### config.mk
export PLATFORM = asap7
export DESIGN_NAME = pipe_stage_reg
export DESIGN_NICKNAME = d
export VERILOG_FILES = /design/src/rtl/pipe_stage_reg.sv
export SDC_FILE = /design/constraint.sdc
export NUM_CORES = 1
export LEC_CHECK = 0
export ABC_AREA = 1
export BUFFER_PORTS_ARGS = -buffer_cell BUFx4_ASAP7_75t_R
export CAP_MARGIN = 20
export CORE_MARGIN = 1.2
export CORE_UTILIZATION = 35
export CORNER = BC
export CTS_CLUSTER_DIAMETER = 10
export DETAILED_ROUTE_END_ITERATION = 8
export PLACE_DENSITY = 0.64
export SYNTH_ARGS = -nofsm -noshare
export SYNTH_HDL_FRONTEND = slang
export SYNTH_SLANG_ARGS = --single-unit
export TNS_END_PERCENT = 50
### constraint.sdc
# times in ps, capacitances in fF
create_clock -name clk_i -period 245 [get_ports clk_i]
set_clock_uncertainty 20 [all_clocks]
set_input_delay 36.75 -clock clk_i [delete_from_list [all_inputs] [get_ports clk_i]]
set_output_delay 36.75 -clock clk_i [all_outputs]
set_load 2 [all_outputs]
### src/rtl/pipe_stage_reg.sv
// pipe_stage_reg: valid/ready pipeline register with flush and saturating stall counter.
// Define PIPE_STAGE_SKID_EN to add a one-entry skid buffer that makes ready_o a pure register output.
module pipe_stage_reg #(
  parameter int DATA_W = 32,
  parameter int CTRL_W = 4,
  parameter int CNT_W  = 16
) (
  input  logic              clk_i,
  input  logic              start_i,
  input  logic              valid_i,
  output logic              ready_o,
  input  logic [DATA_W-1:0] data_i,
  input  logic [CTRL_W-1:0] ctrl_i,
  input  logic              flush_i,
  output logic              valid_o,
  input  logic              ready_i,
  output logic [DATA_W-1:0] data_o,
  output logic [CTRL_W-1:0] ctrl_o,
  output logic [CNT_W-1:0]  stall_cnt_o,
  input  logic              clr_cnt_i
);
  logic              out_valid;
  logic [DATA_W-1:0] out_data;
  logic [CTRL_W-1:0] out_ctrl;
  logic              in_xfer;
  logic              out_xfer;
  logic              stall;

  assign in_xfer  = valid_i && ready_o;
  assign out_xfer = out_valid && ready_i;
  assign stall    = out_valid && !ready_i && !flush_i;
  assign valid_o  = out_valid;
  assign data_o   = out_data;
  // An empty stage always presents a bubble, whatever stale ctrl the register holds.
  assign ctrl_o   = out_valid ? out_ctrl : '0;

`ifdef PIPE_STAGE_SKID_EN
  logic              skid_valid;
  logic [DATA_W-1:0] skid_data;
  logic [CTRL_W-1:0] skid_ctrl;

  assign ready_o = !skid_valid;

  always_ff @(posedge clk_i or negedge start_i)
    if (!start_i) begin
      out_valid  <= 1'b0;
      out_data   <= '0;
      out_ctrl   <= '0;
      skid_valid <= 1'b0;
      skid_data  <= '0;
      skid_ctrl  <= '0;
    end else if (flush_i) begin
      out_valid  <= 1'b0;
      out_ctrl   <= '0;
      skid_valid <= 1'b0;
      skid_ctrl  <= '0;
    end else if (out_xfer || !out_valid) begin
      // The older skid beat must leave before anything new so order is preserved.
      if (skid_valid) begin
        out_valid  <= 1'b1;
        out_data   <= skid_data;
        out_ctrl   <= skid_ctrl;
        skid_valid <= 1'b0;
        skid_ctrl  <= '0;
      end else begin
        out_valid <= in_xfer;
        if (in_xfer) begin
          out_data <= data_i;
          out_ctrl <= ctrl_i;
        end
      end
    end else if (in_xfer) begin
      skid_valid <= 1'b1;
      skid_data  <= data_i;
      skid_ctrl  <= ctrl_i;
    end
`else
  assign ready_o = !out_valid || ready_i;

  always_ff @(posedge clk_i or negedge start_i)
    if (!start_i) begin
      out_valid <= 1'b0;
      out_data  <= '0;
      out_ctrl  <= '0;
    end else if (flush_i) begin
      out_valid <= 1'b0;
      out_ctrl  <= '0;
    end else if (in_xfer) begin
      out_valid <= 1'b1;
      out_data  <= data_i;
      out_ctrl  <= ctrl_i;
    end else if (out_xfer) begin
      out_valid <= 1'b0;
    end
`endif

  always_ff @(posedge clk_i or negedge start_i)
    if (!start_i)
      stall_cnt_o <= '0;
    else if (clr_cnt_i)
      stall_cnt_o <= '0;
    else if (stall && stall_cnt_o != {CNT_W{1'b1}})
      stall_cnt_o <= stall_cnt_o + 1'b1;
endmodule
# Word-level counts from Yosys, hierarchy flattened
# Cells that the tools add are included.
dict set report totals {
  register_bits 53
  input_bits 42
  output_inout_bits 54
  word_cells 28
}
dict set report op_classes {
  addsub 1
  n_eq_ne 1
  n_mux 8
  n_bitwise 1
  reduce_logical 13
}
# cell count
set ops {}
lappend ops {{2-to-1 mux 16 bit} 2}
lappend ops {{adder 16 x 1 -> 16 bit, second input constant} 1}
lappend ops {{inequality test 16 bit, second input constant} 1}
lappend ops {{2-to-1 mux 4 bit} 3}
lappend ops {{logical AND 1 bit} 5}
lappend ops {{nonzero test 2 bit} 2}
lappend ops {{zero test 1 bit} 3}
lappend ops {{2-to-1 mux 1 bit} 3}
lappend ops {{nonzero test 3 bit} 1}
lappend ops {{AND reduction 2 bit} 1}
lappend ops {{logical OR 1 bit} 1}
lappend ops {{NOT 1 bit} 1}

# Depth between registers and ports, before layout
# Gate-level depths: netlist (run 1).
dict set report depth {
  ltp_word 6
  mapped_depth 9
  mapped_depth_nobuf 8
}

# Worst setup path before layout (run 1)
# OpenSTA, ideal clock, no wires.
dict set report synth_path {
  path_kind {register -> register}
  startpoint {register stall_cnt_o[1]}
  endpoint {register stall_cnt_o[10]}
  setup_time_ps 15.0
  t_arrival_ps 167.2
  t_required_ps 210.0
  slack_ps 42.8
  path_stages_with_launch 7
  n_path_buf 0
  period_less_slack_ps 202.2
  cell_sequence {DFFASRHQNx1 > NOR2x2 > NAND2x2 > NOR2x2 > AOI211x1 > NAND2x1 > NAND2x1}
}
dict set report synth_between {
  elab_chain_cells 3
  word_cells_on_any_way 6
  cone_classes {add/sub: 1; eq/ne: 1; mux: 2; reduce/logical: 2}
}
# element line
set synth_lines {}
lappend synth_lines {{start, declared} 19} ;# output logic [CNT_W-1:0] stall_cnt_o,
lappend synth_lines {{start signal, assigned} 103} ;# stall_cnt_o <= stall_cnt_o + 1'b1;
lappend synth_lines {{adder 16 x 1 -> 16 bit or inequality test 16 bit (tied branches)} {103, 102}}
lappend synth_lines {{2-to-1 mux 16 bit or logical AND 1 bit (tied branches)} 102} ;# else if (stall && stall_cnt_o != {CNT_W{1'b1}})
lappend synth_lines {{2-to-1 mux 16 bit or nonzero test 2 bit (tied branches)} -}
# Parallel ways exist; a longest one is shown, timed or not. The select of a mux whose other input is x is not followed.
# A chain may end at the register's enable or synchronous reset.

# Worst setup path in the final report (run 1)
dict set report layout_path {
  startpoint {register stall_cnt_o[1]}
  endpoint {register stall_cnt_o[12]}
}
# The elaborated chain is that of the path after synthesis.

==> results of run 1 <==
[registers in the layout, summed over array words and instances, names as in the netlist]
| signal | flops |
|---|---|
| valid_o | 1 |
| data_o | 32 |
| stall_cnt_o | 16 |
| out_ctrl | 4 |
[what timing repair did]
item,4_1_cts,5_1_grt
setup endpoints to repair,0,0
resized for setup,0,0
endpoints found under the hold margin,95,0
hold buffers,77,0
[critical path, stage by stage, from the launching register on]
cell and delay, ps:
DFFASRHQNx1 56, NOR2x2 20, NAND2x2 19, NOR2x2 20, AOI211x1 44, NAND2x1 14
NAND2x1 10
[layout by cell type, fill, tap and decap left out, drive strengths merged]
cell and n:
AOI211 2, NOR2 69, BUF 185, TIEHI 53, AND2 6, OAI21 5, AO21 35, NAND3 2
OA21 1, NAND2 37, XOR2 4, AOI21 11, AO31 1, AND3 4, AO22 4, INV 64
DFFASRHQN 53
[power breakdown]
part | internal (mW) | switching [mW] | total (mW)
logic | 0.154 | 0.120 | 0.274
registers | 0.289 | 0.0337 | 0.323
clock network | 0.0604 | 0.109 | 0.169
total | 0.504 | 0.262 | 0.766
[cell families (layout without fill, tap and decap cells)]
group / Yosys count / after routing
AND/OR/NAND/NOR: 118 / 118
XOR/XNOR: 4 / 4
AO/OA/AOI/OAI: 59 / 59
buffers and inverters: 73 / 249
other: 1 / 53
flip-flops: 53 / 53
[per-stage QoR]
stage | power, mW | std cells | util [%]
2_1_floorplan | 0.466 | 360 | -
3_3_place_gp | 0.578 | 529 | 48.7
3_5_place_dp | 0.580 | 529 | 48.7
4_1_cts | 0.776 | 614 | 54.3
5_1_grt | 0.798 | 614 | 54.3
6_report | 0.766 | 614 | 54.3
[metal layers]
| metal | vias up | routed length (um) |
|---|---|---|
| M7 | - | 0 |
| M6 | 0 | 0 |
| M5 | 4 | 69 |
| M4 | 71 | 53 |
| M3 | 138 | 438 |
| M2 | 1660 | 347 |
| M1 | 1322 | - |
[cell type report]
class                   instances  area (um^2)  share of cell area, %
clock buffers                   6        0.583                  0.939
repair buffers                179         16.0                   25.8
tie cells                      53         2.32                   3.73
multi-input cells             181         17.8                   28.7
clock inverters                 2        0.175                  0.282
flip-flops and latches         53         20.1                   32.4
well taps                      78         2.27                   3.66
inverters                      62         2.77                   4.46
[path summary, 6_finish.rpt]
kind / to / from / depth (start not counted) / slack, ps
max: stall_cnt_o[12] / stall_cnt_o[1] / 6 / 25
min: out_ctrl[1] / ctrl_i[1] / 3 / 2
max reg2reg: stall_cnt_o[12] / stall_cnt_o[1] / 6 / 25
min reg2reg: stall_cnt_o[1] / stall_cnt_o[1] / 1 / 24
max in group asynchronous: stall_cnt_o[3] / start_i / 4 / 149
min in group asynchronous: stall_cnt_o[1] / start_i / 3 / 9
==> reports/results.ini, run 1 <==
[sta]
final.setup.worst_slack_ps=24.8
fmax_mhz=4540
fin_crit_sh_pct=89.9
tns_ps=0
rsz0062_at_grt=false
min_period_ps=220
final-max-slew-violation-count=0
hold_viol=0
tightest_slew_ps=92.2
setup_viol=0
whs_ps=1.73
slew_headroom_pct=71.2

[clock_network]
numCtsBuffers=5
clkSlewWorstSetupHoldPaths_ps=23
cts.sinks=53
cts_tree=built
cts_setup_buffers=0
root_buffer=BUFx4
clk_latency_ps=45
clk_path_buf_depth=2
htree_levels=2

[power_and_ir_drop]
ir_worst_vdd_v=0.00553
p_leak_nw=29.9
power_density_nw_per_um2=12300

[critical_path]
cp-start-kind=register
critPathCaptureType=register
arrival_ps=231
cp.required_ps=256
path_class=reg -> reg
critPathMaxFanout=8

[floorplanning]
dieArea_um2=178
core_area_um2=114
die_y_um=13.3
pin_count=96
num_rows=39
start_util_pct=36.6
die_width_um=13.3

[final_layout]
fin_area_um2=62.1
fillCellCount=607
fin_nets=577
diodes=0
area_delta_synth_final_pct=48.4
drive_gt1_share_pct=39.6

[logic_synthesis]
synth_top_area_share_pct=48.0
async_reset_ff_share_pct=100
synth_area_leaders=DFFASRHQNx1, NOR2x1, AO21x1
syn_area_um2=41.8
synth_cell_type_count=24
synthAdderAreaFrac_pct=0
avgSynthCellArea_um2=0.136
yosysTopAreaCell=DFFASRHQNx1
synthTopCellsByCount=NOR2x1, INVx1, DFFASRHQNx1
synth-simple-area-share_pct=26.4
postSynthCellCount=308
synth_xor_xnor_area_share_pct=1.53
synth_comb_area_leader=simple AND/OR/NAND/NOR gates
synthFlopType=DFFASRHQNx1
synth-seq-area-share_pct=48.0
synth_compound_area_share_pct=14.7
yosysWarnings=1
ys_seq_elements=53
yosysMostFrequentCell=NOR2x1

[placed_design]
post_dp_cell_area_um2=55.7
hpwl_um=677
routabilityCongestion=0.534
dp_slack_ps=29.2
io_buffers=95

[global_route]
grt_pass1_wl_um=1530
grt_max_degree=51
busiest_layer=M2
grt_util_m2_pct=13.8
gr-usage-m3_pct=13.0
grt_use_m4_pct=1.97
first_global_vias=3313
track_usage_pct=6.53
grt-ovfl-total=0

[drt]
drt-total-wl_um=911
vias_per_cell=5.20
ant_nets=0
first_pass_iters=2
wl_per_cell_um=1.48
via_count=3195
first_iter_violations=72
drc=0

[min_path]
hp-class=in -> reg

[run_status]
outcome=complete, no violations

[run]
cap_violations=0

(Power assumes the default switching activity.)
==> inputs of run 2 (changes only) <==
- CTS_BUF_LIST: not set -> BUFx4_ASAP7_75t_R BUFx8_ASAP7_75t_R BUFx16f_ASAP7_75t_R
==> run 2 against run 1 <==
Net effect: worst hold slack worse by 0.062 ps; die area stayed put; wire length stayed put; final cell count stayed put; register-to-register slack hardly changed; largest cell class unchanged.
==> reports/results.ini, run 2 (synthesis gave the netlist of run 1 again) <==
[final_layout]
drive_gt1_share_pct=39.6  ; unchanged
multi_input_area_um2=17.8  ; unchanged
mostFrequentLayoutCells=BUFx4, BUFx2, NOR2x1
fin_nets=577  ; unchanged
fillCellCount=607  ; unchanged
largest_reg_flops=32  ; unchanged
diodes=0  ; unchanged
layout_commonest_cell=BUFx4
area_delta_synth_final_pct=48.4  ; about the same
seqCellArea_um2=20.1  ; unchanged

[critical_path]
cp.required_ps=256  ; about the same
critPathMaxFanout=8  ; unchanged
critPathCaptureType=register
cp-start-kind=register
slowest_delay_ps=56  ; about the same
r2r-end=stall_cnt_o[12]
arrival_ps=231  ; about the same
reg2reg_depth=6  ; unchanged
crit_chain=NOR2x2, NAND2x2, NOR2x2, AOI211x1, NAND2x1, NAND2x1
crit_start=stall_cnt_o[1]
r2r_start=stall_cnt_o[1]
r2r_slack_ps=25  ; about the same
path_class=reg -> reg
critPathSlowestCell=DFFASRHQNx1
endpoint=stall_cnt_o[12]

[power_and_ir_drop]
power_density_nw_per_um2=12400  ; +0.53%
ir_worst_vdd_v=0.00567  ; +2.4%
power_uw=770  ; +0.57%
p_leak_nw=29.9  ; +0.11%

[drt]
dr_wl_m4_um=53  ; unchanged
vias_per_cell=5.19  ; -0.25%
via_count=3187  ; -0.25%
drc=0  ; unchanged
wl_m3_um=438  ; unchanged
drt-total-wl_um=911  ; unchanged
wl_per_cell_um=1.48  ; unchanged
first_pass_iters=2  ; unchanged
ant_nets=0  ; unchanged
m2_length_um=348  ; +0.29%
first_iter_violations=71  ; -1.4%

[clock_network]
cts_tree=built
clkSlewWorstSetupHoldPaths_ps=23  ; about the same
clk_latency_ps=45  ; about the same
htree_levels=2  ; unchanged
root_buffer=BUFx4
cts.sinks=53  ; unchanged
cts_setup_buffers=0  ; unchanged
clk_path_buf_depth=2  ; unchanged
numCtsBuffers=5  ; unchanged

[floorplanning]
num_rows=39  ; unchanged
pin_count=96  ; unchanged
die_y_um=13.3  ; unchanged
die_width_um=13.3  ; unchanged
dieArea_um2=178  ; unchanged
core_area_um2=114  ; unchanged
start_util_pct=36.6  ; unchanged

[sta]
setup_viol=0  ; unchanged
slew_headroom_pct=71.2  ; about the same
rsz0062_at_grt=false
tns_ps=0  ; unchanged
fmax_mhz=4540  ; about the same
fin_crit_sh_pct=89.9  ; about the same
hold_viol=0  ; unchanged
min_period_ps=220  ; -0.0494 ps
tightest_slew_ps=92.2  ; -0.0755 ps
final-max-slew-violation-count=0  ; unchanged

[global_route]
grt_pass1_wl_um=1530  ; unchanged
track_usage_pct=6.53  ; unchanged
grt-ovfl-total=0  ; unchanged
grt_max_degree=51  ; unchanged
first_global_vias=3313  ; unchanged

[placed_design]
hpwl_um=677  ; unchanged
routabilityCongestion=0.534  ; unchanged
io_buffers=95  ; unchanged

[run_status]
outcome=complete, no violations

[min_path]
hold_depth=3  ; unchanged
hp-class=in -> reg
hold_start=ctrl_i[1]

[run]
cap_violations=0  ; unchanged

## run 2: power breakdown
part	switching (mW)	internal [mW]	leakage (nW)	total [mW]
clock network	0.109	0.0648	0.587	0.173
registers	0.0337	0.289	5.84	0.323
logic	0.120	0.154	23.5	0.274
## run 2: layout make-up
class                      count  area share, %
tie                           53           3.73
clock inverter                 2          0.282
inverter                      62           4.46
sequential                    53           32.3
clock buffer                   6          0.986
timing repair buffer         179           25.8
multi-input combinational    181           28.7
tap                           78           3.66
## run 2: worst max-delay path: cells and delay by family (launching register included)
family	cells	cell delay [ps]
flip-flops	1	56
AO/OA/AOI/OAI	1	44
AND/OR/NAND/NOR	5	84
## run 2: through the flow
step	setup WS [ps]	utilization, %	hold slack, ps	instance area [um^2]	std cells
CTS	25.3	54.3	0.389	62.1	614
global placement	31.6	48.7	23.0	55.7	529
finish	24.8	54.3	1.67	62.1	614
global route	15.0	54.3	0.0923	62.1	614
floorplan	42.8	-	-0.153	44.1	360
detailed placement	29.2	48.7	23.7	55.7	529
## run 2: worst min path at each step
stage                     end
3_5_place_dp   stall_cnt_o[1]
6_report          out_ctrl[1]
5_1_grt           out_ctrl[1]
3_3_place_gp   stall_cnt_o[1]
2_1_floorplan       data_o[0]
4_1_cts           out_ctrl[1]
## run 2: per-layer routing
metal | GRT usage, % | vias to the layer above
M1 | - | 1322
M2 | 13.8 | 1654
M3 | 13.0 | 136
M4 | 1.97 | 71
M5 | 3.19 | 4
M6 | 0 | 0
M7 | 0 | -
## run 2: what timing repair did
| action | CTS | global route |
|---|---|---|
| hold buffers | 77 | 0 |
| resized for setup | 0 | 0 |
| endpoints found under the hold margin | 95 | 0 |
==> inputs of run 3 (changes only) <==
- CORE_UTILIZATION: 35 -> 30
- PLACE_DENSITY: 0.64 -> 0.57
==> run 3 against run 2 <==
Net effect: via count up 3.2%; first-iteration DRC count up 9.9%; combinational power about the same; sequential share of layout area about the same; sequential power about the same; worst hold slack worse by 0.052 ps; largest cell class unchanged; final cell count up 1.1%.
==> reports/results.ini, run 3 (synthesis gave the netlist of run 1 again) <==
[run_status]
outcome=complete, no violations

[clock_network]
numCtsBuffers=5  ; unchanged
clkSlewWorstSetupHoldPaths_ps=22  ; about the same
htree_levels=2  ; unchanged
root_buffer=BUFx4
cts_tree=built
cts.sinks=53  ; unchanged
clk_path_buf_depth=2  ; unchanged
cts_setup_buffers=0  ; unchanged
clk_latency_ps=45  ; about the same

[min_path]
hold_start=ctrl_i[3]
hp-class=in -> reg

[placed_design]
dp_slack_ps=28.6  ; -0.597 ps
io_buffers=95  ; unchanged
routabilityCongestion=0.513  ; -4.0%
hpwl_um=684  ; +1.0%
placed_cells=538  ; +1.7%
post_dp_cell_area_um2=56.0  ; +0.47%

[global_route]
track_usage_pct=5.66  ; -0.87 points
grt_pass1_wl_um=1490  ; -2.7%
grt_max_degree=54  ; +5.9%
first_global_vias=3285  ; -0.85%
grt-ovfl-total=0  ; unchanged

[floorplanning]
core_area_um2=136  ; +19%
start_util_pct=30.8  ; -5.9 points
die_width_um=14.2  ; +6.6%
dieArea_um2=202  ; +14%
die_y_um=14.2  ; +6.6%
pin_count=96  ; unchanged
num_rows=43  ; +10%

[sta]
fin_crit_sh_pct=89.7  ; -0.21 points
fmax_mhz=4550  ; +0.23%
hold_viol=0  ; unchanged
final.setup.worst_slack_ps=25.3  ; +0.502 ps
slew_headroom_pct=67.4  ; -3.8 points
min_period_ps=220  ; -0.502 ps
final-max-slew-violation-count=0  ; unchanged
tns_ps=0  ; unchanged
rsz0062_at_grt=false
tightest_slew_ps=104  ; +12.0 ps
whs_ps=1.62  ; -0.0521 ps
setup_viol=0  ; unchanged

[critical_path]
critPathSlowestCell=DFFASRHQNx1
crit_start=stall_cnt_o[1]
crit_chain=NOR2x2, NAND2x2, NOR2x2, AOI211x1, NAND2x1, NAND2x1
slowest_delay_ps=56  ; about the same
critPathMaxFanout=8  ; unchanged
cp.required_ps=257  ; about the same
arrival_ps=232  ; about the same
cp-start-kind=register
critPathCaptureType=register
r2r_slack_ps=25  ; about the same
path_class=reg -> reg
r2r_start=stall_cnt_o[1]

[power_and_ir_drop]
p_leak_nw=29.7  ; -0.55%
ir_worst_vdd_v=0.00380  ; -33%
power_uw=758  ; -1.6%
power_density_nw_per_um2=12200  ; -1.7%

[drt]
via_count=3288  ; +3.2%
ant_nets=0  ; unchanged
drc=0  ; unchanged
first_pass_iters=2  ; unchanged
drt-total-wl_um=919  ; +0.88%
vias_per_cell=5.29  ; +2.0%
wl_per_cell_um=1.48  ; -0.26%
first_iter_violations=78  ; +9.9%

[final_layout]
fin_area_um2=62.2  ; about the same
finalNonFillerCells=621  ; +1.1%
diodes=0  ; unchanged
fin_nets=576  ; -0.17%
layout_commonest_cell=BUFx4
drive_gt1_share_pct=39.4  ; -0.11 points
final_core_util_pct=45.7  ; -8.7 points
area_delta_synth_final_pct=48.5  ; about the same
fillCellCount=717  ; +18%
mostFrequentLayoutCells=BUFx4, BUFx2, NOR2x1
seqCellArea_um2=20.1  ; unchanged
multi_input_area_um2=17.8  ; unchanged
largest_reg_flops=32  ; unchanged

[run]
cap_violations=0  ; unchanged

==> run 3: cell types whose count changed in the layout (fill, tap and decap cells not counted) <==
cell    change
BUFx2       -2
BUFx3       +2
INVx2       +2
BUFx4       -1
BUFx6f      -1
INVx3       -1
INVx4       +1
INVx5       -1
==> run 3: final timing paths <==
kind	to	cells past startpoint
max	stall_cnt_o[8]	6
min	out_ctrl[3]	3
max reg2reg	stall_cnt_o[8]	6
min reg2reg	stall_cnt_o[1]	1
max in group asynchronous	data_o[20]	3
min in group asynchronous	stall_cnt_o[1]	3
==> run 3: cell type report <==
type / instances / area share, %
tie cells: 53 / 3.73
inverters: 62 / 4.46
multi-input cells: 181 / 28.7
flip-flops and latches: 53 / 32.3
clock inverters: 3 / 0.328
well taps: 86 / 4.03
repair buffers: 178 / 25.6
clock buffers: 5 / 0.821
==> run 3: what timing repair did <==
item,4_1_cts,5_1_grt
gates resized for setup,0,0
endpoints found under the hold margin,95,5
hold buffers,70,5
==> run 3: layer usage <==
layer	vias to the layer above	track usage [%]	wire, um
M6	0	0	0
M2	1767	11.8	359
M1	1320	-	-
M7	-	0	0
M3	144	11.8	444
M4	57	1.96	66
M5	0	2.00	49
==> run 3: worst max-delay path: cells and delay by family, from the launching register on <==
kind / cells / cell delay [ps]
compound gates: 1 / 44
flops: 1 / 56
simple gates: 5 / 84
==> run 3: report_power, final <==
| part | switching [mW] | total (mW) | internal (mW) |
|---|---|---|---|
| combinational | 0.120 | 0.274 | 0.154 |
| sequential | 0.0327 | 0.322 | 0.289 |
| clock | 0.108 | 0.163 | 0.0549 |
| total | 0.260 | 0.758 | 0.498 |
